**config.mk**
```make
export PLATFORM = asap7
export DESIGN_NAME = mem_ctrl_flat
export DESIGN_NICKNAME = d
export VERILOG_FILES = /design/src/rtl/mem_ctrl_if.sv /design/src/rtl/mem_ctrl.sv /design/src/flat_wrapper.sv
export SDC_FILE = /design/constraint.sdc
export NUM_CORES = 1
export LEC_CHECK = 0
export BUFFER_PORTS_ARGS = -buffer_cell BUFx2_ASAP7_75t_R
export CAP_MARGIN = 5
export CORE_ASPECT_RATIO = 2
export CORE_MARGIN = 1.2
export CORE_UTILIZATION = 50
export CORNER = BC
export CTS_CLUSTER_SIZE = 14
export DETAILED_ROUTE_END_ITERATION = 8
export PLACE_DENSITY = 0.78
export SLEW_MARGIN = 25
export SYNTH_ARGS = -nofsm -noshare
export SYNTH_HDL_FRONTEND = slang
export SYNTH_SLANG_ARGS = --single-unit
```
**constraint.sdc**
```tcl
# times in ps, capacitances in fF
create_clock -name clk -period 330 [get_ports clk]
set_clock_uncertainty 5 [all_clocks]
set_input_delay 33 -clock clk [delete_from_list [all_inputs] [get_ports clk]]
set_output_delay 33 -clock clk [all_outputs]
set_load 1 [all_outputs]
```
**src/rtl/mem_ctrl_if.sv**
```systemverilog
// Request/response and byte-bus signals between the MEM/IF stages, mem_ctrl and the RAM/IO bus.
// slave is the controller's view; master is the core pipeline plus external RAM.
interface mem_ctrl_if #(parameter int ADDR_W = 32);
   logic              ram_r_req_i;
   logic              ram_w_req_i;
   logic [ADDR_W-1:0] ram_addr_i;
   logic [31:0]       ram_w_data_i;
   logic [1:0]        ram_state_i;
   logic              ram_done_o;
   logic [31:0]       ram_r_data_o;
   logic              if_req_i;
   logic [ADDR_W-1:0] if_addr_i;
   logic              if_done_o;
   logic [31:0]       if_data_o;
   logic [7:0]        mem_din;
   logic [7:0]        mem_dout;
   logic [ADDR_W-1:0] mem_a;
   logic              mem_wr;
   logic              io_buffer_full;

   modport slave (
      input  ram_r_req_i, ram_w_req_i, ram_addr_i, ram_w_data_i, ram_state_i,
      input  if_req_i, if_addr_i, mem_din, io_buffer_full,
      output ram_done_o, ram_r_data_o, if_done_o, if_data_o, mem_dout, mem_a, mem_wr
   );

   modport master (
      output ram_r_req_i, ram_w_req_i, ram_addr_i, ram_w_data_i, ram_state_i,
      output if_req_i, if_addr_i, mem_din, io_buffer_full,
      input  ram_done_o, ram_r_data_o, if_done_o, if_data_o, mem_dout, mem_a, mem_wr
   );
endinterface

```
**src/rtl/mem_ctrl.sv**
```systemverilog
// Serialises data/fetch requests onto a byte-wide RAM bus, one byte per cycle, little-endian,
// and returns a single-cycle done pulse with zero-extended read data.
module mem_ctrl #(
   parameter int         ADDR_W = 32,
   parameter logic [1:0] IO_SEL = 2'b11
) (
   input logic       clk,
   input logic       rst_n,
   input logic       rdy,
   mem_ctrl_if.slave bus
);

   typedef enum logic [2:0] {IDLE, DRD, DWR, IFR, DONE} state_t;

   state_t            state_q, state_d;
   logic [1:0]        idx_q, idx_d;
   logic [1:0]        lst_q, lst_d;
   logic [ADDR_W-1:0] addr_q, addr_d;
   logic [3:0][7:0]   wdata_q, wdata_d;
   logic [31:0]       rbuf_q, rbuf_d;
   logic [31:0]       rdata_q, rdata_d;
   logic [31:0]       idata_q, idata_d;
   logic              fetch_q, fetch_d;
   logic              stall;
   logic [31:0]       rd_word;

   // A full IO buffer only blocks writes that target the IO window.
   assign stall   = (state_q == DWR) && bus.io_buffer_full && (addr_q[17:16] == IO_SEL);
   assign rd_word = rbuf_q | (32'(bus.mem_din) << {idx_q, 3'b000});

   always_ff @(posedge clk or negedge rst_n) begin
      if (!rst_n) begin
         state_q <= IDLE;
         idx_q   <= '0;
         lst_q   <= '0;
         addr_q  <= '0;
         wdata_q <= '0;
         rbuf_q  <= '0;
         rdata_q <= '0;
         idata_q <= '0;
         fetch_q <= 1'b0;
      end else begin
         state_q <= state_d;
         idx_q   <= idx_d;
         lst_q   <= lst_d;
         addr_q  <= addr_d;
         wdata_q <= wdata_d;
         rbuf_q  <= rbuf_d;
         rdata_q <= rdata_d;
         idata_q <= idata_d;
         fetch_q <= fetch_d;
      end
   end

   always_comb begin
      state_d = state_q;
      idx_d   = idx_q;
      lst_d   = lst_q;
      addr_d  = addr_q;
      wdata_d = wdata_q;
      rbuf_d  = rbuf_q;
      rdata_d = rdata_q;
      idata_d = idata_q;
      fetch_d = fetch_q;
      if (rdy) begin
         unique case (state_q)
            IDLE: begin
               if (bus.ram_w_req_i || bus.ram_r_req_i) begin
                  addr_d  = bus.ram_addr_i;
                  wdata_d = bus.ram_w_data_i;
                  lst_d   = (bus.ram_state_i == 2'b00) ? 2'd0 :
                            (bus.ram_state_i == 2'b01) ? 2'd1 : 2'd3;
                  idx_d   = '0;
                  rbuf_d  = '0;
                  fetch_d = 1'b0;
                  state_d = bus.ram_w_req_i ? DWR : DRD;
               end else if (bus.if_req_i) begin
                  addr_d  = bus.if_addr_i;
                  lst_d   = 2'd3;
                  idx_d   = '0;
                  rbuf_d  = '0;
                  fetch_d = 1'b1;
                  state_d = IFR;
               end
            end
            DRD, IFR: begin
               rbuf_d = rd_word;
               if (idx_q == lst_q) begin
                  state_d = DONE;
                  if (fetch_q) idata_d = rd_word;
                  else         rdata_d = rd_word;
               end else begin
                  idx_d = idx_q + 2'd1;
               end
            end
            DWR: begin
               if (!stall) begin
                  if (idx_q == lst_q) state_d = DONE;
                  else                idx_d   = idx_q + 2'd1;
               end
            end
            DONE:    state_d = IDLE;
            default: state_d = IDLE;
         endcase
      end
   end

   // Bus address/data follow the current byte index; mem_wr is gated by rdy and IO stall.
   always_comb begin
      bus.mem_a        = addr_q + ADDR_W'(idx_q);
      bus.mem_dout     = wdata_q[idx_q];
      bus.mem_wr       = (state_q == DWR) && rdy && !stall;
      bus.ram_done_o   = (state_q == DONE) && !fetch_q;
      bus.if_done_o    = (state_q == DONE) && fetch_q;
      bus.ram_r_data_o = rdata_q;
      bus.if_data_o    = idata_q;
   end

endmodule
```
**src/flat_wrapper.sv**
```systemverilog
// flat-port wrapper written by rule: the top's interface ports become plain ports
module mem_ctrl_flat 
#(
   parameter int         ADDR_W = 32,
   parameter logic [1:0] IO_SEL = 2'b11
)
  (clk, rst_n, rdy, bus_ram_r_req_i, bus_ram_w_req_i, bus_ram_addr_i, bus_ram_w_data_i, bus_ram_state_i, bus_if_req_i, bus_if_addr_i, bus_mem_din, bus_io_buffer_full, bus_ram_done_o, bus_ram_r_data_o, bus_if_done_o, bus_if_data_o, bus_mem_dout, bus_mem_a, bus_mem_wr);
  mem_ctrl_if #(.ADDR_W(ADDR_W)) bus_i ();
  input logic clk;
  input logic rst_n;
  input logic rdy;
  input wire logic [$bits(bus_i.ram_r_req_i)-1:0] bus_ram_r_req_i;
  input wire logic [$bits(bus_i.ram_w_req_i)-1:0] bus_ram_w_req_i;
  input wire logic [$bits(bus_i.ram_addr_i)-1:0] bus_ram_addr_i;
  input wire logic [$bits(bus_i.ram_w_data_i)-1:0] bus_ram_w_data_i;
  input wire logic [$bits(bus_i.ram_state_i)-1:0] bus_ram_state_i;
  input wire logic [$bits(bus_i.if_req_i)-1:0] bus_if_req_i;
  input wire logic [$bits(bus_i.if_addr_i)-1:0] bus_if_addr_i;
  input wire logic [$bits(bus_i.mem_din)-1:0] bus_mem_din;
  input wire logic [$bits(bus_i.io_buffer_full)-1:0] bus_io_buffer_full;
  output wire logic [$bits(bus_i.ram_done_o)-1:0] bus_ram_done_o;
  output wire logic [$bits(bus_i.ram_r_data_o)-1:0] bus_ram_r_data_o;
  output wire logic [$bits(bus_i.if_done_o)-1:0] bus_if_done_o;
  output wire logic [$bits(bus_i.if_data_o)-1:0] bus_if_data_o;
  output wire logic [$bits(bus_i.mem_dout)-1:0] bus_mem_dout;
  output wire logic [$bits(bus_i.mem_a)-1:0] bus_mem_a;
  output wire logic [$bits(bus_i.mem_wr)-1:0] bus_mem_wr;
  assign bus_i.ram_r_req_i = bus_ram_r_req_i;
  assign bus_i.ram_w_req_i = bus_ram_w_req_i;
  assign bus_i.ram_addr_i = bus_ram_addr_i;
  assign bus_i.ram_w_data_i = bus_ram_w_data_i;
  assign bus_i.ram_state_i = bus_ram_state_i;
  assign bus_i.if_req_i = bus_if_req_i;
  assign bus_i.if_addr_i = bus_if_addr_i;
  assign bus_i.mem_din = bus_mem_din;
  assign bus_i.io_buffer_full = bus_io_buffer_full;
  assign bus_ram_done_o = bus_i.ram_done_o;
  assign bus_ram_r_data_o = bus_i.ram_r_data_o;
  assign bus_if_done_o = bus_i.if_done_o;
  assign bus_if_data_o = bus_i.if_data_o;
  assign bus_mem_dout = bus_i.mem_dout;
  assign bus_mem_a = bus_i.mem_a;
  assign bus_mem_wr = bus_i.mem_wr;
  mem_ctrl #(.ADDR_W(ADDR_W), .IO_SEL(IO_SEL)) u_core (.clk(clk), .rst_n(rst_n), .rdy(rdy), .bus(bus_i));
endmodule
```
### Word-level counts from Yosys, hierarchy flattened

Cells that the tools add are included.

| storage, ports and cells | value |
|---|---|
| register bits | 168 |
| bits of input ports | 113 |
| output and inout bits | 107 |
| word-level logic and storage cells | 73 |

| cells by class | value |
|---|---|
| add/sub/neg operators | 2 |
| magnitude comparators | 1 |
| eq/ne operators | 9 |
| shift-type cells | 1 |
| multiplexer cells | 24 |
| bitwise operators | 2 |
| reduce and logical (&&, ||, !) cells | 22 |

Operators with widths:

| kind | count |
|---|---|
| 2-to-1 mux 32 bit | 4 |
| one-hot mux 32 bit (2 select lines) | 1 |
| adder 32 x 2 -> 32 bit | 1 |
| OR 32 bit | 1 |
| left shift 8 x 5 -> 32 bit | 1 |
| 2-to-1 mux 2 bit | 9 |
| binary-select mux 8 bit (select 2 bit) | 1 |
| 2-to-1 mux 3 bit | 4 |
| AND reduction 3 bit | 4 |
| AND reduction 4 bit | 3 |
| one-hot mux 3 bit (3 select lines) | 1 |
| 2-to-1 mux 8 bit | 1 |
| == test 3 x 2 -> 1 bit (second input constant) | 2 |
| logical AND 1 bit | 6 |
| one-hot mux 2 bit (3 select lines) | 1 |
| nonzero test 2 bit | 2 |
| == test 3 x 1 -> 1 bit (second input constant) | 1 |
| == test 3 bit (second input constant) | 1 |
| logical NOT 3 bit | 1 |
| < comparator 2 x 3 -> 1 bit (second input constant) | 1 |
| inequality test 3 x 2 -> 1 bit (second input constant) | 1 |
| nonzero test 3 bit | 1 |
| adder 2 x 1 -> 2 bit (second input constant) | 1 |
| == test 2 x 1 -> 1 bit (second input constant) | 1 |
| other kinds (9) | 11 |

### Depth between registers and ports, before layout

Gate-level depths: netlist of the first run.

| depth | value |
|---|---|
| depth in word-level cells | 5 |
| gate-level depth with buffers | 11 |
| depth with buffers taken out | 7 |

### Worst setup path before layout of the first run

OpenSTA, ideal clock, no wires.

| timing path | value |
|---|---|
| path type | flip-flop to output port |
| start point | reg u_core.idx_q[0] |
| end point | out bus_mem_a[26] |
| data arrival time | 306.3 ps |
| required time | 292.0 ps |
| slack | -14.3 ps |
| cell stages (with the launch flop) | 12 |
| buffers on the path | 4 |
| cells stage by stage | DFFASRHQNx1 -> BUFx2 -> BUFx2 -> BUFx2 -> NOR2x1 -> FAx1 -> OR5x1 -> OR2x2 -> BUFx2 -> OR3x1 -> OR3x1 -> XOR2x2 |

| on the way | value |
|---|---|
| cells in the longest elaborated chain, start to end | 1 |

RTL lines:

| item | RTL line | RTL |
|---|---|---|
| start, declared | mem_ctrl.sv:16 | `logic [1:0] idx_q, idx_d;` |
| start signal, assigned | mem_ctrl.sv:44 | `idx_q <= idx_d;` |
| adder 32 x 2 -> 32 bit | mem_ctrl.sv:110 | `bus.mem_a = addr_q + ADDR_W'(idx_q);` |
| end, declared | flat_wrapper.sv:26 | `output wire logic [$bits(bus_i.mem_a)-1:0] bus_mem_a;` |

Every way passes these cells.

### Final worst setup path of the first run

| timing path | value |
|---|---|
| start point | reg u_core.idx_q[0] |
| end point | out bus_mem_a[31] |

The elaborated chain is that of the path after synthesis.

==> impl_metrics.yaml, run 1 <==
sta:
  min_period_ps: 331
  fmax_mhz: 3020
  tightest_slew_ps: 217
  layout_setup_ws_ps: -1.06
  finalHoldViolCount: 0
  rsz0062_at_grt: "true"
  slew_headroom_pct: 32.1
  post-route-period-util_pct: 100
  setup_viol: 2
  report.final.slew_viol_count: 0
clock_network:
  cts_inserted_buffers: 17
  clkSlewWorstSetupHoldPaths_ps: 12
  clk_latency_ps: 60
  h-tree-depth: 4
  cts_buffer_depth: 2
  clock_sinks: 168
  root_buffer: "BUFx8"
  cts_tree: "built"
worst_setup_path:
  worst_setup_path_end_kind: "output pin"
  path_common_cell: "OR5x1"
  max_stage_delay_ps: 47
  crit_arrival_ps: 293
  required_ps: 292
  reg2reg_from: "u_core.idx_q[0]$_DFFE_PN0P_"
  reg2reg_depth: 8
  criticalPathCategory: "reg2out"
  path_buf_inv: 1
  critPathMaxFanout: 5
  startpoint_type: "register"
  crit_family: "simple AND/OR/NAND/NOR gates"
  r2r_end: "u_core.bus.ram_r_data_o[25]$_DFFE_PN0P_"
  r2r_slack_ps: 42
  crit_path_top_delay_cell: "OR5x1"
  path_cells: "NOR2x1 > FAx1 > OR5x1 > OR5x1 > OR4x1 > XOR2x2 > BUFx3"
cells_and_area:
  area.growth.synth_to_final_pct: 36.3
  instances_no_fill: 1614
  multi_input_area_um2: 55.8
  layout-drive-gt1-share_pct: 40.3
  diodes: 0
  layout_commonest_cell: "BUFx2"
  layout_common_cells: "BUFx2, DFFASRHQNx1, TIEHIx1"
  fill_cells: 1234
  ff_latch_area_um2: 63.7
  nets: 1549
route:
  first_iter_violations: 203
  drt_wl_total_mm: 3.02
  wl_m2_um: 939
  remaining_drc_errors: 0
  ant_nets: 0
  wl_per_cell_um: 1.87
  vias: 9885
  m3_wirelength_mm: 1.64
  m4WireLength_um: 310
  first_pass_iters: 4
  viasPerCell: 6.12
status:
  status: "complete, but fails checks"
  violations: "negative setup slack"
yosys:
  synthDistinctLibCells: 29
  yosysTopAreaCell: "DFFASRHQNx1"
  yosys_warnings: 1
  synthDominantCellAreaShare_pct: 49.4
  synth.avg_cell_area_um2: 0.143
  seq_area_frac_synth_pct: 49.4
  synth_top_flop_cell: "DFFASRHQNx1"
  ys_top_cells_by_area: "DFFASRHQNx1, AOI21x1, NAND2x1"
  syn_inst: 899
  ys_ff_latch: 168
  async_flop_share_pct: 100
  netlist_area_um2: 129
floorplan:
  coreArea_um2: 253
  io_pins: 220
  die_y_um: 25.1
  start_util_pct: 51.0
  die_x_um: 13.8
  dieArea_um2: 345
  rows: 83
hold_path:
  hp-class: "in2reg"
  hp-start: "bus_ram_w_data_i[28]"
  hold_path_depth: 4
  min_to: "u_core.wdata_q[28]$_DFFE_PN0P_"
place:
  portBuffers: 219
  dp_worst_setup_slack_ps: 39.8
  place_congestion: 0.537
  hpwl_mm: 2.22
  numPlacedInstances: 1418
job:
  maxCapViolations: 0
power:
  powerDensity_nw_per_um2: 25900
  vdd_ir_drop_max_uv: 14400
  leakage_nw: 93.7
grt:
  grt_use_total_pct: 10.8
  grt_overflow_total: 0
  grt_pass1_vias: 9682
  grt_pass1_wl_mm: 4.85
  grt_max_degree: 91
[power by group]
part	internal, mW	total [mW]	leakage (nW)	switching (mW)
sequential	1.33	1.65	19.9	0.325
combinational	1.06	1.99	66.9	0.931
clock	0.548	0.898	6.88	0.350
[cell type report]
class	count	share of cell area, %
well taps	166	2.76
clock inverters	10	0.921
tie cells	168	4.18
inverters	128	3.20
multi-input cells	548	31.7
repair buffers	404	17.5
flip-flops and latches	168	36.3
clock buffers	22	3.49
[flip-flops by register name (all words and copies together) (netlist names)]
register and flops:
u_core.state_q 3, u_core.bus.ram_r_data_o 32, u_core.lst_q 2, u_core.addr_q 32, u_core.fetch_q 1, u_core.wdata_q 32
u_core.idx_q 2, u_core.bus.if_data_o 32, u_core.rbuf_q 32
[how the worst max path moves through the flow]
stage          slack (ps)            end                           from  cells after the start
4_1_cts                -5  bus_mem_a[31]    u_core.idx_q[1]$_DFFE_PN0P_                      7
5_1_grt                -8  bus_mem_a[31]    u_core.idx_q[0]$_DFFE_PN0P_                      7
2_1_floorplan           3  bus_mem_a[26]    u_core.idx_q[0]$_DFFE_PN0P_                     11
6_report               -1  bus_mem_a[31]    u_core.idx_q[0]$_DFFE_PN0P_                      7
3_5_place_dp           40  bus_mem_a[31]  u_core.addr_q[12]$_DFFE_PN0P_                      6
3_3_place_gp           42  bus_mem_a[31]  u_core.addr_q[12]$_DFFE_PN0P_                      6
[kinds of logic after synthesis]
logic type / synth area share, %
xor+xnor: 3.11
compound gates: 20.8
flops: 49.4
other cells: 0.0339
simple gates: 19.1
fa+ha+maj: 0.158
buf+inv: 7.44
[cell usage after synthesis, drive strengths merged (17+ instances only)]
library cell  number
DFFASRHQN        168
INV              128
AOI21            104
NAND2             92
AO21              63
BUF               54
AND3              51
OA211             40
NOR2              38
OR2               34
AND2              27
XOR2              23
OA21              17
[through the flow]
stage / TNS [ps] / utilization (%) / hold WS, ps / power [mW] / cell area, µm²
finish: -1.45 / 69.5 / 2.79 / 4.54 / 176
global route: -49.5 / 69.5 / 0.695 / 4.71 / 176
CTS: -13.3 / 69.3 / 0.213 / 4.55 / 175
detailed placement: 0 / 61.4 / 32.5 / 3.53 / 155
global placement: 0 / 61.4 / 32.6 / 3.51 / 155
floorplan: 0 / - / 11.1 / 3.01 / 136
[repair_timing]
action	4_1_cts	5_1_grt
gates cloned	0	0
hold buffers	141	0
pin swaps	21	6
resized for setup	10	3
endpoints found under the setup margin	13	14
setup buffers	19	4
endpoints found under the hold margin	100	0
[metal layers]
metal	vias to the layer above	share of wire [%]	global-route usage, %
M3	583	54	24.1
M6	0	0	0
M5	0	4.2	3.87
M2	5366	31	20.2
M4	102	10	4.27
M7	-	0	0
M1	3834	-	-
[worst reg2reg max path, stage delays in order, from the launching register on]
cell         delay, ps
DFFASRHQNx1         45
BUFx3               16
BUFx3               11
BUFx3               31
XNOR2x2             36
NAND2x1             10
OR4x1               59
BUFx6f              33
AOI21x1             25
Note: power is estimated with default switching activity, not from simulation.
==> inputs of run 2 (changes only) <==
--- a/config.mk
+++ b/config.mk
@@ -11,3 +11,3 @@
 export CORE_MARGIN = 1.2
-export CORE_UTILIZATION = 50
+export CORE_UTILIZATION = 60
 export CORNER = BC
@@ -15,3 +15,3 @@
 export DETAILED_ROUTE_END_ITERATION = 8
-export PLACE_DENSITY = 0.78
+export PLACE_DENSITY = 0.88
 export SLEW_MARGIN = 25
==> constraint.sdc (replaced) <==
# times in ps, capacitances in fF
create_clock -name clk -period 395 [get_ports clk]
set_clock_uncertainty 5 [all_clocks]
set_input_delay 39.5 -clock clk [delete_from_list [all_inputs] [get_ports clk]]
set_output_delay 39.5 -clock clk [all_outputs]
set_load 10 [all_outputs]
==> run 2 against run 1 <==
The run now ends clean. Highest routed layer unchanged. Clock power fell by 38%. Critical endpoint unchanged. Total power is 5.4% lower. Sequential share of layout area up 1.3 points. Non-clock buffer count down 35. Combinational power increased by 17%.
==> impl_metrics.yaml, run 2 (same netlist as run 1, synthesis figures left out) <==
floorplan:
  rows: 76
  start_util_pct: 60.9
  die_x_um: 12.8
  coreArea_um2: 212
  dieArea_um2: 295
  io_pins: 220
  die_y_um: 23.1
route:
  first_pass_iters: 3
  first_iter_violations: 196
  ant_nets: 0
  remaining_drc_errors: 0
  drt_wl_total_mm: 3.09
  wl_per_cell_um: 1.98
  top_layer_used: "M5"
  wl_m2_um: 846
  m4WireLength_um: 358
  m3_wirelength_mm: 1.74
  viasPerCell: 6.43
  vias: 10100
status:
  status: "complete, no violations"
place:
  placed_area_um2: 154
  portBuffers: 219
  place_congestion: 0.577
  hpwl_mm: 2.21
grt:
  grt_overflow_total: 0
  grt_pass1_vias: 9801
  grt_pass1_wl_mm: 4.86
  grt_use_total_pct: 12.8
  grt_max_degree: 67
sta:
  setup-tns-final_ps: 0
  rsz0062_at_grt: "false"
  min_period_ps: 385
  tightest_slew_ps: 199
  slew_headroom_pct: 37.7
  fmax_mhz: 2600
  report.final.slew_viol_count: 0
  post-route-period-util_pct: 97.5
  finalHoldViolCount: 0
  setup_viol: 0
cells_and_area:
  area.growth.synth_to_final_pct: 31.7
  layout_commonest_cell: "BUFx2"
  fin_area_um2: 170
  nets: 1514
  diodes: 0
  layout-drive-gt1-share_pct: 38.8
  layout_common_cells: "BUFx2, DFFASRHQNx1, TIEHIx1"
power:
  powerDensity_nw_per_um2: 25300
  leakage_nw: 87.7
  vdd_ir_drop_max_uv: 12500
clock_network:
  clock_sinks: 168
  clk_latency_ps: 64
  h-tree-depth: 4
  cts_tree: "built"
  root_buffer: "BUFx4"
  clkSlewWorstSetupHoldPaths_ps: 15
  cts_buffer_depth: 2
  cts_inserted_buffers: 17
worst_setup_path:
  critPathMaxFanout: 6
  crit_arrival_ps: 341
  startpoint_type: "register"
  worst_setup_path_end_kind: "output pin"
  criticalPathCategory: "reg2out"
  required_ps: 351
job:
  maxCapViolations: 0
hold_path:
  hp-class: "in2reg"
## run 2: changes by cell type in the layout (fill, tap and decap cells not counted), moves of 2 or more
| cell | previous run | this run |
|---|---|---|
| BUFx8 | 4 | 1 |
| BUFx2 | 350 | 353 |
| BUFx6f | 7 | 5 |
| BUFx16f | 16 | 0 |
| BUFx10 | 0 | 16 |
| BUFx3 | 48 | 11 |
## run 2: path summary, 6_finish.rpt
kind | start | to | slack (ps) | cells past startpoint
setup / recovery | u_core.addr_q[7]$_DFFE_PN0P_ | bus_mem_a[31] | 10 | 6
hold / removal | bus_mem_din[2] | u_core.rbuf_q[10]$_DFFE_PN0P_ | 0.9 | 3
setup reg to reg | u_core.state_q[2]$_DFFE_PN0P_ | u_core.addr_q[19]$_DFFE_PN0P_ | 112 | 5
hold reg to reg | u_core.bus.if_data_o[12]$_DFFE_PN0P_ | u_core.bus.if_data_o[12]$_DFFE_PN0P_ | 34 | 1
max in group asynchronous | rst_n | u_core.bus.if_data_o[29]$_DFFE_PN0P_ | 279 | 4
min in group asynchronous | rst_n | u_core.bus.if_data_o[10]$_DFFE_PN0P_ | 8 | 3
## run 2: what timing repair did
item                                   4_1_cts  5_1_grt
setup buffers                                1        0
setup endpoints to repair                   11        2
resized for setup                            1        2
hold buffers                               133        2
endpoints found under the hold margin       89        4
pin swaps                                    1        1
## run 2: where the power goes
group          internal, mW  switching, mW  total, mW
Combinational         0.846           1.48       2.33
Clock                 0.303          0.258      0.561
Sequential             1.11          0.306       1.41
## run 2: stage by stage
stage	setup WS [ps]	power, mW	utilization [%]	hold slack [ps]	cells
global placement	55.1	3.65	72.9	34.3	1397
global route	3.26	4.41	80.2	0.613	1564
detailed placement	49.8	3.67	72.9	34.6	1397
floorplan	30.4	3.26	-	17.6	1066
finish	9.75	4.30	80.2	0.927	1564
CTS	11.5	4.28	80.1	0.0820	1562
## run 2: critical path, stage by stage (launching register included)
cell and delay, ps:
DFFASRHQNx1 60, OR5x1 40, OR5x1 43, OR5x1 48
OR4x1 32, XOR2x2 25, BUFx2 25
## run 2: per-layer routing
layer	global-route usage, %	vias up
M2	23.1	5434
M4	4.73	131
M5	4.45	0
M3	29.6	727
M7	0	-
M1	-	3763
M6	0	0
## run 2: cell type report
cell class                      count  area [µm²]
Sequential cell                   168        63.7
Multi-Input combinational cell    548        55.8
Fill cell                         893        41.9
Timing Repair Buffer              369        27.4
Tie cell                          168        7.35
Inverter                          128        5.61
Tap cell                          152        4.43
Clock buffer                       20        4.01
Clock inverter                     11        1.46
==> inputs of run 3 (changes only) <==
--- a/constraint.sdc
+++ b/constraint.sdc
@@ -5,2 +5,2 @@
 set_output_delay 39.5 -clock clk [all_outputs]
-set_load 10 [all_outputs]
+set_load 0.5 [all_outputs]
==> run 3 against run 2 <==
Sequential power hardly changed. Critical path type unchanged. Critical endpoint is now bus_mem_a[15]. Wire length down 0.45%. Combinational power shrank 34%. Sequential cell count unchanged. Register-to-register slack better by 6 ps. Total power shrank 18%. Clock power up 3.9%. Global-route usage barely moved. Sequential share of layout area up 0.065 points. Via count down 0.64%. Setup slack gained 3.6 ps. Count of clock-buffer cells in the layout grew 3.
==> impl_metrics.yaml, run 3 (same netlist as run 1, synthesis figures left out) <==
floorplan:
  rows: 76
  dieArea_um2: 295
  io_pins: 220
  die_y_um: 23.1
  start_util_pct: 60.9
  coreArea_um2: 212
  die_x_um: 12.8
clock_network:
  root_buffer: "BUFx4"
  clk_latency_ps: 65
  cts_buffer_depth: 2
  clock_sinks: 168
  h-tree-depth: 4
  cts_tree: "built"
  clkSlewWorstSetupHoldPaths_ps: 14
  cts_inserted_buffers: 17
worst_setup_path:
  r2r_end: "u_core.bus.ram_r_data_o[13]$_DFFE_PN0P_"
  reg2reg_depth: 7
  worst_setup_path_end_kind: "output pin"
  reg2reg_from: "u_core.idx_q[0]$_DFFE_PN0P_"
  crit_arrival_ps: 337
  required_ps: 351
  r2r_slack_ps: 118
  critPathMaxFanout: 11
  criticalPathCategory: "reg2out"
  startpoint_type: "register"
grt:
  grt_use_total_pct: 12.8
  grt_pass1_vias: 9688
  grt_overflow_total: 0
  grt_max_degree: 75
  grt.m4_usage_pct: 4.89
  grt_pass1_wl_mm: 4.85
  grt_use_m2_pct: 22.6
  gr-max-usage-layer: "M3"
  m3_usage_pct: 29.9
sta:
  min_period_ps: 382
  setup_viol: 0
  tightest_slew_ps: 164
  setup-tns-final_ps: 0
  finalHoldViolCount: 0
  post-route-period-util_pct: 96.6
  slew_headroom_pct: 48.7
  rsz0062_at_grt: "false"
  fmax_mhz: 2620
  report.final.slew_viol_count: 0
route:
  remaining_drc_errors: 0
  viasPerCell: 6.39
  wl_per_cell_um: 1.97
  first_iter_violations: 215
  ant_nets: 0
  drt_wl_total_mm: 3.08
  first_pass_iters: 4
  vias: 9991
power:
  fin_total_pwr_mw: 3.52
  leakage_nw: 87.5
  vdd_ir_drop_max_uv: 9750
  powerDensity_nw_per_um2: 20800
status:
  status: "complete, no violations"
cells_and_area:
  layout_commonest_cell: "BUFx2"
  final_util_pct: 80.1
  layout_common_cells: "BUFx2, DFFASRHQNx1, TIEHIx1"
  layout-drive-gt1-share_pct: 38.7
  diodes: 0
  area.growth.synth_to_final_pct: 31.4
  nets: 1513
hold_path:
  hold_path_depth: 4
  hp-start: "bus_if_addr_i[25]"
  min_to: "u_core.addr_q[25]$_DFFE_PN0P_"
  hp-class: "in2reg"
place:
  hpwl_mm: 2.20
  place_congestion: 0.554
  portBuffers: 219
job:
  maxCapViolations: 0
[run 3: worst max path at each step]
| stage | from | end | slack [ps] | depth (start not counted) |
|---|---|---|---|---|
| finish | u_core.idx_q[1]$_DFFE_PN0P_ | bus_mem_a[15] | 13 | 8 |
| global route | u_core.idx_q[1]$_DFFE_PN0P_ | bus_mem_a[15] | 4 | 8 |
| CTS | u_core.idx_q[1]$_DFFE_PN0P_ | bus_mem_a[26] | 2 | 8 |
| detailed placement | u_core.idx_q[1]$_DFFE_PN0P_ | bus_mem_a[26] | 65 | 8 |
| global placement | u_core.idx_q[1]$_DFFE_PN0P_ | bus_mem_a[15] | 70 | 8 |
| floorplan | u_core.idx_q[0]$_DFFE_PN0P_ | bus_mem_a[26] | 45 | 11 |
[run 3: final cells by class]
| cell class | instances | area [µm²] |
|---|---|---|
| sequential | 168 | 63.7 |
| multi-input combinational | 548 | 55.7 |
| fill | 890 | 42.2 |
| timing repair buffer | 368 | 27.2 |
| tie | 168 | 7.35 |
| inverter | 128 | 5.61 |
| clock buffer | 23 | 4.59 |
| tap | 152 | 4.43 |
| clock inverter | 8 | 0.904 |
[run 3: layer usage]
| layer | wire length [µm] | part of all wire [%] |
|---|---|---|
| M2 | 848 | 28 |
| M3 | 1740 | 56 |
| M4 | 342 | 11 |
| M5 | 150 | 4.9 |
| M6 | 0 | 0 |
| M7 | 0 | 0 |
[run 3: worst max-delay path, stage by stage, from the launching register on]
cell	delay (ps)
DFFASRHQNx1	46
INVx2	20
FAx1	30
OR5x1	48
OR3x1	38
OR3x1	30
OR2x2	20
XOR2x2	24
BUFx2	13
[run 3: report_power, final]
group | internal, mW | switching (mW) | leakage (nW)
logic | 0.823 | 0.702 | 62.8
registers | 1.11 | 0.305 | 19.9
clock network | 0.336 | 0.246 | 4.87
total | 2.27 | 1.25 | 87.5
[run 3: per-stage QoR]
stage / setup slack, ps / hold WS, ps / cell area, µm² / cells
floorplan: 45.1 / 17.6 / 136 / 1066
global placement: 69.7 / 34.2 / 154 / 1396
detailed placement: 64.8 / 34.5 / 154 / 1396
CTS: 1.71 / 0.169 / 169 / 1561
global route: 3.91 / 0.498 / 169 / 1563
finish: 13.4 / 2.09 / 169 / 1563
[run 3: repair_timing]
action	in CTS	in global routing
pin swaps	1	0
setup endpoints to repair	4	5
hold endpoints to repair	122	2
resized for setup	0	1
setup buffers	0	0
hold buffers	134	2
